===== config.mk =====
export PLATFORM = ihp-sg13g2
export DESIGN_NAME = sloth_seq_engine
export DESIGN_NICKNAME = d
export VERILOG_FILES = /design/src/rtl/sloth_pkg.sv /design/src/rtl/sloth_alu.sv /design/src/rtl/sloth_seq_engine.sv
export SDC_FILE = /design/constraint.sdc
export NUM_CORES = 1
export LEC_CHECK = 0
export BUFFER_PORTS_ARGS = -buffer_cell sg13g2_buf_2
export CAP_MARGIN = 30
export CORE_MARGIN = 20
export CORE_UTILIZATION = 30
export CTS_BUF_LIST = sg13g2_buf_4
export DETAILED_ROUTE_END_ITERATION = 8
export PLACE_DENSITY_LB_ADDON = 0.3
export SETUP_SLACK_MARGIN = 0.4
export SYNTH_ARGS = -nofsm -noshare
export SYNTH_HDL_FRONTEND = slang
export SYNTH_SLANG_ARGS = --single-unit

===== constraint.sdc =====
create_clock -name clk -period 11 [get_ports clk]
set_input_delay 1.1 -clock clk [delete_from_list [all_inputs] [get_ports clk]]
set_output_delay 1.1 -clock clk [all_outputs]
set_load 0.01 [all_outputs]

===== src/rtl/sloth_pkg.sv =====
// Shared types for the sloth sequencer: opcodes, operand selects,
// the 7-bit instruction word and the engine state encoding.
package sloth_pkg;

    typedef enum logic [1:0] {
        OP_XOR = 2'd0,
        OP_AND = 2'd1,
        OP_OR  = 2'd2,
        OP_NOT = 2'd3
    } op_e;

    // r0..r3 read the live register file; A*/B* read the copies latched at start
    typedef enum logic [2:0] {
        R0 = 3'd0,
        R1 = 3'd1,
        R2 = 3'd2,
        R3 = 3'd3,
        A0 = 3'd4,
        A1 = 3'd5,
        B0 = 3'd6,
        B1 = 3'd7
    } src_e;

    typedef struct packed {
        op_e        op;
        logic [1:0] dst;
        src_e       src;
    } instr_t;

    typedef enum logic [1:0] {
        IDLE = 2'd0,
        RUN  = 2'd1,
        FIN  = 2'd2
    } state_e;

    localparam int INSTR_W = $bits(instr_t);

    // True when the source field selects one of r0..r3
    function automatic logic src_is_reg(input src_e s);
        logic [2:0] v;
        v = s;
        return ~v[2];
    endfunction

endpackage


===== src/rtl/sloth_alu.sv =====
// Single-op bitwise ALU for the sloth engine. NOT is a logical not of the
// source, zero-extended, so chains of NOT toggle between 0 and 1.
module sloth_alu
    import sloth_pkg::*;
#(
    parameter int DATA_W = 16
) (
    input  op_e               op,
    input  logic [DATA_W-1:0] rd_val,
    input  logic [DATA_W-1:0] src_val,
    output logic [DATA_W-1:0] result
);

    // Result of applying op to the destination and source values
    always_comb begin
        result = '0;
        unique case (op)
            OP_XOR: result = rd_val ^ src_val;
            OP_AND: result = rd_val & src_val;
            OP_OR:  result = rd_val | src_val;
            OP_NOT: result = {{(DATA_W-1){1'b0}}, (src_val == '0)};
            default: result = '0;
        endcase
    end

endmodule


===== src/rtl/sloth_seq_engine.sv =====
// Programmable sequencer for the four-register sloth datapath. Executes
// one instruction from imem per cycle, then snapshots r0..r3 onto y0..y3.
//
//  state | meaning
//  ------+---------------------------------------------------------------
//  IDLE  | waiting for start; imem writable; y* hold last snapshot
//  RUN   | executing imem[pc] each edge; rem counts instructions left
//  FIN   | copy r0..r3 to y0..y3, pulse done, return to IDLE
module sloth_seq_engine
    import sloth_pkg::*;
#(
    parameter  int DATA_W     = 16,
    parameter  int PROG_DEPTH = 32,
    localparam int ADDR_W     = $clog2(PROG_DEPTH)
) (
    input  logic              clk,
    input  logic              rst,
    input  logic              prog_we,
    input  logic [ADDR_W-1:0] prog_addr,
    input  logic [6:0]        prog_data,
    input  logic [ADDR_W:0]   prog_len,
    input  logic              start,
    input  logic [DATA_W-1:0] a1,
    input  logic [DATA_W-1:0] a0,
    input  logic [DATA_W-1:0] b1,
    input  logic [DATA_W-1:0] b0,
    output logic              busy,
    output logic              done,
    output logic [DATA_W-1:0] y3,
    output logic [DATA_W-1:0] y2,
    output logic [DATA_W-1:0] y1,
    output logic [DATA_W-1:0] y0
);

    localparam int LEN_W = ADDR_W + 1;

    state_e            state, state_nxt;
    logic [ADDR_W-1:0] pc;
    logic [LEN_W-1:0]  rem;
    logic [LEN_W-1:0]  len_clamped;
    logic [DATA_W-1:0] regs [4];
    logic [DATA_W-1:0] a0_q, a1_q, b0_q, b1_q;
    instr_t            imem [PROG_DEPTH];
    instr_t            cur;
    logic [DATA_W-1:0] src_val, rd_val, alu_res;
    logic              accept, exec, finish;

    assign busy        = (state != IDLE);
    assign len_clamped = (prog_len > LEN_W'(PROG_DEPTH)) ? LEN_W'(PROG_DEPTH) : prog_len;
    assign cur         = imem[pc];
    assign rd_val      = regs[cur.dst];

    // State register
    always_ff @(posedge clk or posedge rst) begin
        if (rst) state <= IDLE;
        else     state <= state_nxt;
    end

    // Next-state and per-cycle control strobes
    always_comb begin
        state_nxt = state;
        accept    = 1'b0;
        exec      = 1'b0;
        finish    = 1'b0;
        unique case (state)
            IDLE: begin
                if (start) begin
                    accept    = 1'b1;
                    state_nxt = (len_clamped == '0) ? FIN : RUN;
                end
            end
            RUN: begin
                exec = 1'b1;
                if (rem == LEN_W'(1)) state_nxt = FIN;
            end
            FIN: begin
                finish    = 1'b1;
                state_nxt = IDLE;
            end
            default: state_nxt = IDLE;
        endcase
    end

    // Program memory: not reset so a loaded program survives rst; frozen while busy
    always_ff @(posedge clk) begin
        if (prog_we && (state == IDLE)) imem[prog_addr] <= instr_t'(prog_data);
    end

    // Source operand select: live registers or the operands latched at start
    always_comb begin
        src_val = '0;
        if (src_is_reg(cur.src)) begin
            src_val = regs[cur.dst == cur.dst ? cur.src[1:0] : 2'd0];
        end else begin
            unique case (cur.src)
                A0:      src_val = a0_q;
                A1:      src_val = a1_q;
                B0:      src_val = b0_q;
                B1:      src_val = b1_q;
                default: src_val = '0;
            endcase
        end
    end

    sloth_alu #(
        .DATA_W (DATA_W)
    ) u_alu (
        .op      (cur.op),
        .rd_val  (rd_val),
        .src_val (src_val),
        .result  (alu_res)
    );

    // Register file, operand latches, program counter and remaining-count down-counter
    always_ff @(posedge clk or posedge rst) begin
        if (rst) begin
            for (int i = 0; i < 4; i++) regs[i] <= '0;
            a0_q <= '0;
            a1_q <= '0;
            b0_q <= '0;
            b1_q <= '0;
            pc   <= '0;
            rem  <= '0;
        end else if (accept) begin
            regs[0] <= a0;
            regs[1] <= a1;
            regs[2] <= b0;
            regs[3] <= b1;
            a0_q    <= a0;
            a1_q    <= a1;
            b0_q    <= b0;
            b1_q    <= b1;
            pc      <= '0;
            rem     <= len_clamped;
        end else if (exec) begin
            regs[cur.dst] <= alu_res;
            pc            <= pc + ADDR_W'(1);
            rem           <= rem - LEN_W'(1);
        end
    end

    // Result snapshot and done pulse, both taken on the FIN edge
    always_ff @(posedge clk or posedge rst) begin
        if (rst) begin
            done <= 1'b0;
            y0   <= '0;
            y1   <= '0;
            y2   <= '0;
            y3   <= '0;
        end else begin
            done <= finish;
            if (finish) begin
                y0 <= regs[0];
                y1 <= regs[1];
                y2 <= regs[2];
                y3 <= regs[3];
            end
        end
    end

endmodule

# == After elaboration in Yosys (flattened, before gate mapping) ==
# Memories as Yosys holds them, arrays and structs flattened.
# Index checks and enable logic that the tools add are counted.
# classes
n_eq_ne,12
order_cmp,4
reduce_logical,9
mux,29
add_sub_neg,2
bitwise_logic,5
# ops
cell,n
two-way mux 64 bit,2
case mux 16 bit (4 select lines),2
two-way mux 16 bit,6
binary-select mux 16 bit (select 2 bit),2
bitwise mux 64 bit,1
demux 16 bit (select 2 bit),1
two-way mux 6 bit,3
AND 16 bit,1
logical NOT 16 bit,1
bitwise OR 16 bit,1
XOR 16 bit,1
== test 3 bit (second input constant),4
two-way mux 5 bit,2
== test 2 bit (second input constant),3
== test 6 x 1 -> 1 bit (second input constant),1
greater-or-equal comparator 3 bit (second input constant),2
greater-than comparator 6 bit (second input constant),1
logical NOT 6 bit,1
two-way mux 1 bit,6
two-way mux 2 bit,3
NOT 2 -> 3 bit,2
subtractor 6 x 1 -> 6 bit (second input constant),1
adder 5 x 1 -> 5 bit (second input constant),1
== test 2 x 1 -> 1 bit (second input constant),2
7 further kinds,11
# word_totals
reg_bits,206
output_inout_bits,66
mem_bits_rw,224
elab_cells,78
n_memories,1
# memory_table
name,depth,word_bits,rd,rd_ports_with_merged_regs,wr,line_no,text
imem,32,7,1,0,1,sloth_seq_engine.sv:43,instr_t imem [PROG_DEPTH];

# == Logic depth before layout (Yosys ltp) ==
# Gate-level depths: netlist of run 1.
# An unclocked memory read counts as a cell.
# depth
depth_word,11
depth_mapped,18
ltp_nobuf,10

# == By module ==
# A second synthesis of run 1 with hierarchy kept.
# hier_totals
hier_cells,1760
area_unflattened_um2,40174.9
# by_module_without_submodules
module,cells_per_inst,area_per_inst_um2,seq_area_each_um2,instances
sloth_seq_engine,1649,39148.0,21065.2,1
sloth_alu,111,1026.9,0.0,1

# == Worst setup path before layout of run 1 ==
# No wires, ideal clock.
# synth_timing
path_type,register -> register
start,register pc[2]
end,register regs[0] (netlist bit)
setup_time_ns,0.128
stages_incl_launch_ff,17
slack_ns,8.793
arrival_ns,2.079
period_less_slack_ns,2.207
t_required_ns,10.872
n_path_buf,7
path_cell_list,dfrbpq_1 > buf_16 > buf_16 > mux2_1 > mux4_1 > mux4_1 > buf_8 > inv_2 > buf_8 > buf_8 > mux2_1 > buf_2 > nor4_2 > and4_1 > nand4_1 > buf_4 > a22oi_1
# synth_via
elab_chain_len,11
# synth_rtl
element,line_no,text
start: declaration,sloth_seq_engine.sv:38,logic [ADDR_W-1:0] pc;
start signal: assignment,sloth_seq_engine.sv:137,pc <= pc + ADDR_W'(1);
memory (32 x 7 bit) *,-,
NOT 2 -> 3 bit,sloth_seq_engine.sv:93,src_val = regs[cur.dst == cur.dst ? cur.src[1:0] : 2'd0];
binary-select mux 16 bit (select 2 bit),sloth_seq_engine.sv:93,
two-way mux 16 bit (2 in series),sloth_seq_engine.sv:93,
two-way mux 16 bit,sloth_seq_engine.sv:92,if (src_is_reg(cur.src)) begin
"logical NOT 16 bit, or another cell as far along",sloth_alu.sv:21,"OP_NOT: result = {{(DATA_W-1){1'b0}}, (src_val == '0)};"
case mux 16 bit (4 select lines),sloth_alu.sv:17,unique case (op)
bitwise mux 64 bit *,sloth_seq_engine.sv:136,regs[cur.dst] <= alu_res;
two-way mux 64 bit *,sloth_seq_engine.sv:135,end else if (exec) begin
two-way mux 64 bit *,sloth_seq_engine.sv:124,end else if (accept) begin
end signal: indexed assignment,sloth_seq_engine.sv:136,
end: declaration,sloth_seq_engine.sv:41,logic [DATA_W-1:0] regs [4];
# Mark *: on every way between the ends. The rest lies on a longest branch, timed or not. The select of a mux whose other input is x is not followed.
# A chain may end at the register's enable or synchronous reset.

# == Worst setup path in the final report of run 1 ==
# layout_timing
start,register pc[2]
end,register regs[48] (netlist bit)
# The elaborated chain is that of the path after synthesis.

==> results of run 1 <==
through the flow:
step | hold slack, ns | setup slack (ns) | total power (uW) | cell area [um2]
after floorplan | 0.265 | 6.20 | 4920 | 41200
after CTS | 0.288 | 7.46 | 6070 | 43200
after detailed placement | 0.275 | 7.43 | 5350 | 41600
after global placement | 0.270 | 7.49 | 5330 | 41600
after global routing | 0.312 | 7.18 | 6370 | 43200
final | 0.284 | 7.43 | 6070 | 43200
kinds of logic (layout without fill, tap and decap cells):
logic type,after synthesis,in the layout,share of synthesized area [%]
compound gates,304,304,7.81
xor+xnor,5,5,0.183
buf+inv,256,518,6.48
flops,430,430,53.2
mux,478,478,25.7
other cells,1,224,0.0183
simple gates,303,303,6.62
power by group:
part | switching [uW] | internal [uW]
clock | 396 | 335
combinational | 1130 | 1100
sequential | 254 | 2850
total | 1780 | 4280
Yosys cell counts:
cell               n
sg13g2_buf_16      8
sg13g2_mux2_1    400
sg13g2_nor4_2      1
sg13g2_nor2b_1    18
sg13g2_o21ai_1   152
sg13g2_buf_1     124
sg13g2_nor2b_2     1
sg13g2_nand3b_1    7
sg13g2_a21o_1     48
sg13g2_a221oi_1   14
sg13g2_nand2b_1   29
sg13g2_tiehi       1
sg13g2_or2_1       8
sg13g2_and2_1     22
sg13g2_inv_1      53
sg13g2_and3_1      2
sg13g2_nor4_1      9
sg13g2_and4_1      3
sg13g2_nand4_1     6
sg13g2_nor3_1     19
sg13g2_a21oi_2     3
sg13g2_nand3_1    20
sg13g2_nand2_2     3
sg13g2_xnor2_1     5
sg13g2_a21oi_1    48
sg13g2_buf_8      20
sg13g2_a22oi_1    39
sg13g2_nor2_2      2
sg13g2_or3_1       3
sg13g2_buf_2      31
sg13g2_dfrbpq_1  430
sg13g2_or4_1       1
sg13g2_nand2_1    85
sg13g2_inv_2       4
sg13g2_nor2_1     61
sg13g2_buf_4      16
sg13g2_mux2_2      3
sg13g2_mux4_1     75
sg13g2_nor3_2      3
worst min-delay path: cells and delay by family, from the launching register on:
kind	cells	cell delay, ns
compound gates	1	0.04
flops	1	0.18
simple gates	1	0.04
metal layers:
| metal | track usage, % | share of wire (%) | vias to the layer above |
|---|---|---|---|
| Metal1 | - | - | 7464 |
| Metal2 | 16.5 | 51 | 6969 |
| Metal3 | 11.9 | 47 | 295 |
| Metal4 | 0.0588 | 2.2 | 2 |
| Metal5 | 0 | 0.013 | - |
final cells by class:
class / instances / share of cell area, %
clock buffer: 97 / 3.26
clock inverter: 37 / 0.499
inverter: 57 / 0.734
multi-input combinational: 1090 / 36.9
sequential: 430 / 48.7
tie: 224 / 3.76
timing repair buffer: 327 / 6.12
final timing paths:
kind	start	cells past startpoint	end	slack, ns
max reg2reg	pc[2]	13	regs[48]	7.43
min in group asynchronous	rst	2	y1[5]	0.86
max	pc[2]	13	regs[48]	7.43
max in group asynchronous	rst	8	state[0]	8.70
min reg2reg	y1[7]	2	y1[7]	0.28
min	y1[7]	2	y1[7]	0.28
==> results.sh, run 1 <==
export IMPL_tritoncts="built"
export IMPL_clock_skew_final_ns=0.0293
export IMPL_cts_setup_buffers=0
export IMPL_hp_class="reg2reg"
export IMPL_final_util_pct=33.2
export IMPL_worstSkewPairLatency_ns=0.52
export IMPL_area_delta_synth_final_pct=9.19
export IMPL_crit_path_end_kind="flop"
export IMPL_placed_cells_incl_taps=2128
export IMPL_route_metal4_wl_um=2010
export IMPL_ant_nets=0
export IMPL_final_min_period_over_clock_period_pct=32.4
export IMPL_totalNegativeSetupSlack_ns=0
export IMPL_final_fill_count=8233
export IMPL_drv_fanout=1
export IMPL_critical_path_n_buffers_inverters=5
export IMPL_synth_top_area_cell="sg13g2_dfrbpq_1"
export IMPL_yosysTopAreaCellShare_pct=53.2
export IMPL_layout_common_cells="sg13g2_dfrbpq_1 (430), sg13g2_mux2_1 (400), sg13g2_tiehi (224), sg13g2_buf_1 (176), sg13g2_o21ai_1 (152)"
export IMPL_routed_wirelength_um=89300
export IMPL_die_y_um=403
export IMPL_cts_reportedPaths_clkPinSlew_ns=0.05
export IMPL_setup_repair_after_global_routing_missed_its_margin="no"
export IMPL_seq_area_frac_synth_pct=53.2
export IMPL_cp_data_required_time_ns=11.39
export IMPL_floorplan_rows=95
export IMPL_cts_hold_buffers=0
export IMPL_drc=0
export IMPL_numCtsBuffers=93
export IMPL_cp_cell_sequence="buf_1 > buf_1 > mux2_1 > mux4_1 > mux4_1 > inv_2 > buf_1 > buf_1 > mux4_1 > mux2_1 > nor4_1 > nand4_1 > a22oi_1"
export IMPL_largest_reg_flops=224
export IMPL_post_synth_instance_area_um2=39600
export IMPL_synth_cell_type_count=39
export IMPL_fin_crit_ns=3.57
export IMPL_h_tree_depth=4
export IMPL_gr_usage_all_layers_pct=7.00
export IMPL_globalRouteOverflowTotal=0
export IMPL_max_cap_viol_count=0
export IMPL_maximum_cell_stage_delay_along_the_critical_path_ns=0.36
export IMPL_post_synth_cell_area_avg_um2=22.3
export IMPL_grt_pass1_vias=15700
export IMPL_timing_worst_setup_path_type="reg2reg"
export IMPL_pre_repair_dr_iteration_count=4
export IMPL_wl_per_cell_um=39.5
export IMPL_finalSetupViolCount=0
export IMPL_wl_metal3_um=41800
export IMPL_outcome="complete, but fails checks"
export IMPL_multiInputGateArea_um2=16000
export IMPL_worst_ep_arrival_time_ns=3.95
export IMPL_power_per_cell_area_nw_per_um2=140
export IMPL_worstMarginPinSlew_ns=1.40
export IMPL_placeableCoreArea_um2=130000
export IMPL_io_pins=152
export IMPL_number_of_input_and_output_port_buffers_inserted=151
export IMPL_layout_cells_non_filler=2262
export IMPL_maximum_number_of_pins_on_one_net_before_global_route_repair=17
export IMPL_max_root_sink_buffers=3
export IMPL_count_of_endpoints_failing_hold_in_the_final_timing_report=0
export IMPL_vias=14700
export IMPL_antenna_violations_before_repair=0
export IMPL_taps=0
export IMPL_violations="max-fanout violations"
export IMPL_critical_path_slowest_cell="sg13g2_buf_1"
export IMPL_detail_route_vias_per_cell=6.51
export IMPL_ys_warn_count=1
export IMPL_floorplan_initialDensity_pct=30.4
export IMPL_start_kind="flop"
export IMPL_grt_pass1_wl_um=129000
export IMPL_relSlewSlack_pct=44.3
export IMPL_place_detailed_hpwl_um=69600
export IMPL_postSynthCellCount=1777
export IMPL_layout_commonest_cell="sg13g2_dfrbpq_1"
export IMPL_critPathMostFrequentCell="sg13g2_buf_1"
export IMPL_maximum_vdd_drop_mv=3.19
export IMPL_finish_net_count=2309
export IMPL_drt_metal2_wl_um=45500
export IMPL_power_leakage_uw=5.66
export IMPL_yosys_register_bits=430
export IMPL_globalplace_congestion=0.541
export IMPL_highest_clock_rate_ghz=0.280
export IMPL_ctsRootBufferMaster="sg13g2_buf_4"
export IMPL_cts_num_sinks=430
export IMPL_drive_above_1_share_pct=12.2
export IMPL_cts_repair_resized=0
export IMPL_layout_area_seq_um2=21100
export IMPL_worst_path_max_fanout=8
export IMPL_registers_top_by_ff_count="imem"
export IMPL_drt_initial_drc_count=692
export IMPL_slew_viol_final=0
export IMPL_largest_registers="imem: 224 flops, regs: 64 flops"
export IMPL_cpLargestDelayFamily="buffers and inverters"
export IMPL_floorplan_die_area_um2=163000
export IMPL_die_width_um=403
export IMPL_num_antenna_cells=0
export IMPL_most_area_consuming_cells_after_synthesis="sg13g2_dfrbpq_1 (53%), sg13g2_mux2_1 (18%), sg13g2_mux4_1 (7.2%), sg13g2_o21ai_1 (3.5%), sg13g2_buf_1 (2.3%)"
(Power assumes the default switching activity.)
==> run 2, diff against run 1 <==
Clock period 11 ns to 3.7 ns, I/O delays scaled along.
==> run 2 against run 1 <==
Against the previous run: the run still ends with max-fanout violations unresolved; combinational power grew to 3.0 times the previous value; largest power group unchanged; highest routed layer unchanged; fmax grew 14%; die area is the same; non-clock buffer count grew 54; via count grew 2.2%; final cell count grew 2.3%; register-to-register slack lost 6.9 ns.
==> results.sh, run 2 (same netlist as run 1, synthesis figures left out) <==
export IMPL_ctsRootBufferMaster="sg13g2_buf_4"
export IMPL_place_detailed_hpwl_um=70700
export IMPL_post_route_cell_area_um2=44100
export IMPL_timing_worst_setup_path_type="reg2reg"
export IMPL_rr_worst_depth=12
export IMPL_clock_skew_final_ns=0.0227
export IMPL_worstMarginPinSlew_ns=0.746
export IMPL_dpl_cell_area_um2=41700
export IMPL_ant_nets=0
export IMPL_final_min_period_over_clock_period_pct=84.5
export IMPL_max_cap_viol_count=0
export IMPL_globalplace_congestion=0.539
export IMPL_io_pins=152
export IMPL_power_per_cell_area_nw_per_um2=412
export IMPL_finalSetupViolCount=0
export IMPL_cts_num_sinks=430
export IMPL_worst_hold_slack_ns=0.0466
export IMPL_largest_reg_flops=224
export IMPL_crit_reg2reg_launch="pc[0]"
export IMPL_final_util_pct=33.8
export IMPL_largest_registers="imem: 224 flops, regs: 64 flops"
export IMPL_antenna_violations_before_repair=1
export IMPL_fin_crit_ns=3.13
export IMPL_post_place_ws_ns=0.526
export IMPL_highest_clock_rate_ghz=0.320
export IMPL_drt_initial_drc_count=728
export IMPL_gr_usage_all_layers_pct=7.09
export IMPL_layout_commonest_cell="sg13g2_dfrbpq_1"
export IMPL_grt_pass1_wl_um=131000
export IMPL_power_leakage_uw=5.63
export IMPL_number_of_input_and_output_port_buffers_inserted=151
export IMPL_hp_class="in2reg"
export IMPL_r2r_slack_ns=0.57
export IMPL_count_of_endpoints_failing_hold_in_the_final_timing_report=0
export IMPL_finish_net_count=2363
export IMPL_drive_above_1_share_pct=12.7
export IMPL_maximum_vdd_drop_mv=8.48
export IMPL_cp_data_required_time_ns=4.09
export IMPL_instance_count_along_the_most_critical_hold_path=3
export IMPL_taps=0
export IMPL_registers_top_by_ff_count="imem"
export IMPL_setup_repair_after_global_routing_missed_its_margin="yes"
export IMPL_slew_viol_final=0
export IMPL_drv_fanout=1
export IMPL_crit_reg2reg_capture="regs[8]"
export IMPL_relSlewSlack_pct=70.3
export IMPL_die_width_um=403
export IMPL_routed_wirelength_um=90700
export IMPL_numCtsBuffers=93
export IMPL_crit_path_end_kind="flop"
export IMPL_outcome="complete, but fails checks"
export IMPL_grt_pass1_vias=16000
export IMPL_globalRouteOverflowTotal=0
export IMPL_placeableCoreArea_um2=130000
export IMPL_pre_repair_dr_iteration_count=5
export IMPL_min_delay_worst_endpoint="b0_q[5]"
export IMPL_start_kind="flop"
export IMPL_vias=15100
export IMPL_wl_per_cell_um=39.2
export IMPL_hold_crit_start="b0[5]"
export IMPL_die_y_um=403
export IMPL_detail_route_vias_per_cell=6.51
export IMPL_cts_reportedPaths_clkPinSlew_ns=0.05
export IMPL_worstSkewPairLatency_ns=0.52
export IMPL_drc=0
export IMPL_finalWorstSetupSlack_ns=0.575
export IMPL_floorplan_initialDensity_pct=30.4
export IMPL_num_antenna_cells=0
export IMPL_area_delta_synth_final_pct=11.3
export IMPL_max_root_sink_buffers=3
export IMPL_floorplan_rows=95
export IMPL_totalNegativeSetupSlack_ns=0
export IMPL_layout_common_cells="sg13g2_dfrbpq_1 (430), sg13g2_mux2_1 (400), sg13g2_tiehi (224), sg13g2_buf_1 (173), sg13g2_buf_2 (159)"
export IMPL_floorplan_die_area_um2=163000
export IMPL_worst_path_max_fanout=8
export IMPL_tritoncts="built"
export IMPL_violations="max-fanout violations"
export IMPL_h_tree_depth=4
export IMPL_worst_ep_arrival_time_ns=3.52
export IMPL_maximum_number_of_pins_on_one_net_before_global_route_repair=17
## run 2: what timing repair did
action / CTS / global route
endpoints found under the setup margin: 0 / 34
hold endpoints to repair: 2 / 69
setup buffers: 0 / 3
hold buffers: 2 / 42
gates resized for setup: 0 / 3
## run 2: per-stage QoR
| stage | cells | total power, uW |
|---|---|---|
| floorplan | 2000 | 14600 |
| global placement | 2135 | 15900 |
| detailed placement | 2135 | 16000 |
| CTS | 2268 | 18100 |
| global route | 2313 | 19000 |
| finish | 2313 | 18200 |
## run 2: where the power goes
group / switching (uW) / internal (uW)
Clock: 1180 / 996
Combinational: 3430 / 3330
Sequential: 763 / 8470
## run 2: worst max path at each step
stage | startpoint | to | slack, ns
2_1_floorplan | rst | a0_q[0] | 1.35
4_1_cts | pc[0] | regs[8] | 0.51
3_3_place_gp | pc[0] | regs[8] | 0.61
6_report | pc[0] | regs[8] | 0.57
3_5_place_dp | pc[0] | regs[8] | 0.53
5_1_grt | pc[0] | regs[8] | 0.38
## run 2: final cells by class
cell class	instances	area [um2]
inverter	57	319
multi-input combinational	1090	16000
sequential	430	21100
fill	8165	86200
timing repair buffer	381	3490
clock inverter	34	207
clock buffer	97	1410
tie	224	1630
## run 2: layer usage
metal	vias to the layer above	global-route usage (%)	wire length (um)
Metal1	7561	-	-
Metal2	7185	16.3	45700
Metal3	294	12.1	42600
Metal4	18	0.230	2080
Metal5	-	0.0951	354
## run 2: critical path: stages, from the launching register on
cell,delay [ns]
sg13g2_dfrbpq_1,0.28
sg13g2_buf_1,0.26
sg13g2_buf_1,0.27
sg13g2_mux4_1,0.32
sg13g2_mux4_1,0.22
sg13g2_nand2_1,0.05
sg13g2_and3_1,0.36
sg13g2_buf_2,0.28
sg13g2_mux4_1,0.31
sg13g2_and2_1,0.10
sg13g2_a221oi_1,0.29
sg13g2_a21oi_1,0.13
sg13g2_a21o_1,0.14
==> run 3, diff against run 2 <==
Clock period 3.7 ns to 3.1 ns, I/O delays scaled along.
==> run 3 against run 2 <==
Against the previous run: the flow still finishes with violations (max-fanout violations); clock skew increased by 0.0057 ns; die area unchanged; count of clock-buffer cells in the layout unchanged; worst setup slack got worse by 0.050 ns; largest cell class unchanged; clock power increased by 19%; final cell count increased by 2.8%; fmax increased by 21%; sequential share of layout area decreased by 1.1 points; critical path type unchanged; total power increased by 21%.
==> results.sh, run 3 (same netlist as run 1, synthesis figures left out) <==
export IMPL_fin_crit_ns=2.58
export IMPL_routed_wirelength_um=90400
export IMPL_finish_net_count=2432
export IMPL_power_leakage_uw=5.58
export IMPL_clock_skew_final_ns=0.0284
export IMPL_die_y_um=403
export IMPL_worst_path_max_fanout=8
export IMPL_drive_above_1_share_pct=14.6
export IMPL_floorplan_rows=95
export IMPL_timing_worst_setup_path_type="reg2reg"
export IMPL_pre_repair_dr_iteration_count=5
export IMPL_hp_class="in2reg"
export IMPL_pwr_share_comb_pct=38.3
export IMPL_grt_pass1_wl_um=132000
export IMPL_maximum_number_of_pins_on_one_net_before_global_route_repair=17
export IMPL_max_root_sink_buffers=3
export IMPL_ctsRootBufferMaster="sg13g2_buf_4"
export IMPL_layout_commonest_cell="sg13g2_dfrbpq_1"
export IMPL_final_min_period_over_clock_period_pct=83.1
export IMPL_final_fill_count=8111
export IMPL_metal4_usage_pct=0.0947
export IMPL_finalSetupViolCount=0
export IMPL_die_width_um=403
export IMPL_place_detailed_hpwl_um=69300
export IMPL_numCtsBuffers=95
export IMPL_area_delta_synth_final_pct=14.0
export IMPL_globalRouteOverflowTotal=0
export IMPL_floorplan_die_area_um2=163000
export IMPL_taps=0
export IMPL_cts_num_sinks=430
export IMPL_max_cap_viol_count=0
export IMPL_h_tree_depth=4
export IMPL_maximum_vdd_drop_mv=8.84
export IMPL_start_kind="flop"
export IMPL_busiest_layer="Metal2"
export IMPL_violations="max-fanout violations"
export IMPL_cts_reportedPaths_clkPinSlew_ns=0.05
export IMPL_wl_per_cell_um=38.0
export IMPL_globalplace_congestion=0.536
export IMPL_gr_usage_all_layers_pct=7.13
export IMPL_antenna_violations_before_repair=0
export IMPL_drv_fanout=1
export IMPL_worstMarginPinSlew_ns=0.683
export IMPL_largest_registers="imem: 224 flops, regs: 64 flops"
export IMPL_floorplan_initialDensity_pct=30.4
export IMPL_outcome="complete, but fails checks"
export IMPL_relSlewSlack_pct=72.7
export IMPL_routing_usage_on_metal3_pct=12.5
export IMPL_slew_viol_final=0
export IMPL_registers_top_by_ff_count="imem"
export IMPL_drc=0
export IMPL_metal2_usage_pct=16.3
export IMPL_highest_clock_rate_ghz=0.388
export IMPL_clock_power_share_pct=11.8
export IMPL_tritoncts="built"
export IMPL_ant_nets=0
export IMPL_detail_route_vias_per_cell=6.36
export IMPL_drt_initial_drc_count=628
export IMPL_vias=15100
export IMPL_grt_pass1_vias=16200
export IMPL_power_share_switching_pct=29.2
export IMPL_reported_net_switching_power_uw=6430
export IMPL_placeableCoreArea_um2=130000
export IMPL_final_util_pct=34.6
export IMPL_multiInputGateArea_um2=16000
export IMPL_crit_path_end_kind="flop"
export IMPL_worst_ep_arrival_time_ns=2.97
export IMPL_internal_pwr_total_uw=15600
export IMPL_layout_area_seq_um2=21100
export IMPL_layout_common_cells="sg13g2_dfrbpq_1 (428), sg13g2_mux2_1 (400), sg13g2_tiehi (224), sg13g2_buf_2 (191), sg13g2_buf_1 (162)"
export IMPL_worstSkewPairLatency_ns=0.53
export IMPL_totalNegativeSetupSlack_ns=0
export IMPL_count_of_endpoints_failing_hold_in_the_final_timing_report=0
export IMPL_io_pins=152
export IMPL_setup_repair_after_global_routing_missed_its_margin="no"
export IMPL_power_per_cell_area_nw_per_um2=488
export IMPL_cp_data_required_time_ns=3.50
export IMPL_number_of_input_and_output_port_buffers_inserted=151
export IMPL_share_seq_of_total_power_pct=49.9
export IMPL_largest_reg_flops=224
[run 3: cell count changes in the layout (fill, tap and decap cells not counted), moves of 2 or more]
| cell | delta |
|---|---|
| sg13g2_buf_1 | -11 |
| sg13g2_buf_2 | +32 |
| sg13g2_buf_4 | +7 |
| sg13g2_buf_8 | +11 |
| sg13g2_dfrbpq_1 | -2 |
| sg13g2_dfrbpq_2 | +2 |
| sg13g2_dlygate4sd3_1 | +28 |
| sg13g2_inv_2 | -3 |
[run 3: routing by layer]
layer / part of all wire (%) / up-vias / wire length (um)
Metal2: 50 / 7206 / 44900
Metal1: - / 7693 / -
Metal3: 48 / 232 / 43400
Metal4: 2.2 / 4 / 2010
Metal5: 0.024 / - / 22
[run 3: final timing paths]
check,from,end,slack [ns],depth (start not counted)
worst min register to register,y1[7],y1[7],0.29,2
max in group asynchronous,rst,regs[46],2.03,6
worst max register to register,pc[2],regs[3],0.52,13
worst min-delay path,prog_data[6],imem[24][6],0.08,2
worst max-delay path,pc[2],regs[3],0.52,13
min in group asynchronous,rst,regs[43],0.26,3
[run 3: cell type report]
cell class / count / share of cell area (%)
Tie cell: 224 / 3.60
Inverter: 57 / 0.728
Clock inverter: 31 / 0.402
Clock buffer: 97 / 3.12
Antenna cell: 1 / 0.0121
Multi-Input combinational cell: 1090 / 35.4
Timing Repair Buffer: 448 / 10.0
Sequential cell: 430 / 46.7
[run 3: what timing repair did]
action	in CTS	in global routing
setup buffers	2	13
hold buffers	63	9
gates resized for setup	14	21
endpoints found under the setup margin	64	64
endpoints found under the hold margin	112	23
pin swaps	3	10
[run 3: power groups by stage]
stage          Clock, uW  Sequential [uW]  Combinational, uW
6_report            2600            11000               8430
4_1_cts             2610            11000               8260
3_5_place_dp           0            11100               8130
2_1_floorplan          0            10800               6650
3_3_place_gp           0            11100               8030
5_1_grt             2850            11100               9110
[run 3: worst max-delay path: stages (launching register included)]
cell and delay (ns):
sg13g2_dfrbpq_1 0.23, sg13g2_buf_4 0.14, sg13g2_buf_2 0.14, sg13g2_mux2_1 0.19, sg13g2_mux4_1 0.24, sg13g2_mux4_1 0.28, sg13g2_inv_4 0.13, sg13g2_buf_8 0.14
sg13g2_mux4_1 0.23, sg13g2_mux2_1 0.19, sg13g2_mux2_1 0.15, sg13g2_a22oi_1 0.16, sg13g2_a21oi_1 0.11, sg13g2_a21o_1 0.13
[run 3: stage by stage]
| stage | std cells | hold slack (ns) | area, um2 | total power, uW | worst slack, ns |
|---|---|---|---|---|---|
| after global placement | 2162 | 0.274 | 42100 | 19100 | 0.235 |
| after detailed placement | 2162 | 0.278 | 42100 | 19200 | 0.213 |
| final | 2378 | 0.0754 | 45100 | 22000 | 0.524 |
| after floorplan | 2000 | 0.265 | 41200 | 17400 | 0.811 |
| after global routing | 2377 | 0.00425 | 45100 | 23100 | 0.390 |
| after CTS | 2355 | 0.00107 | 44800 | 21900 | 0.417 |
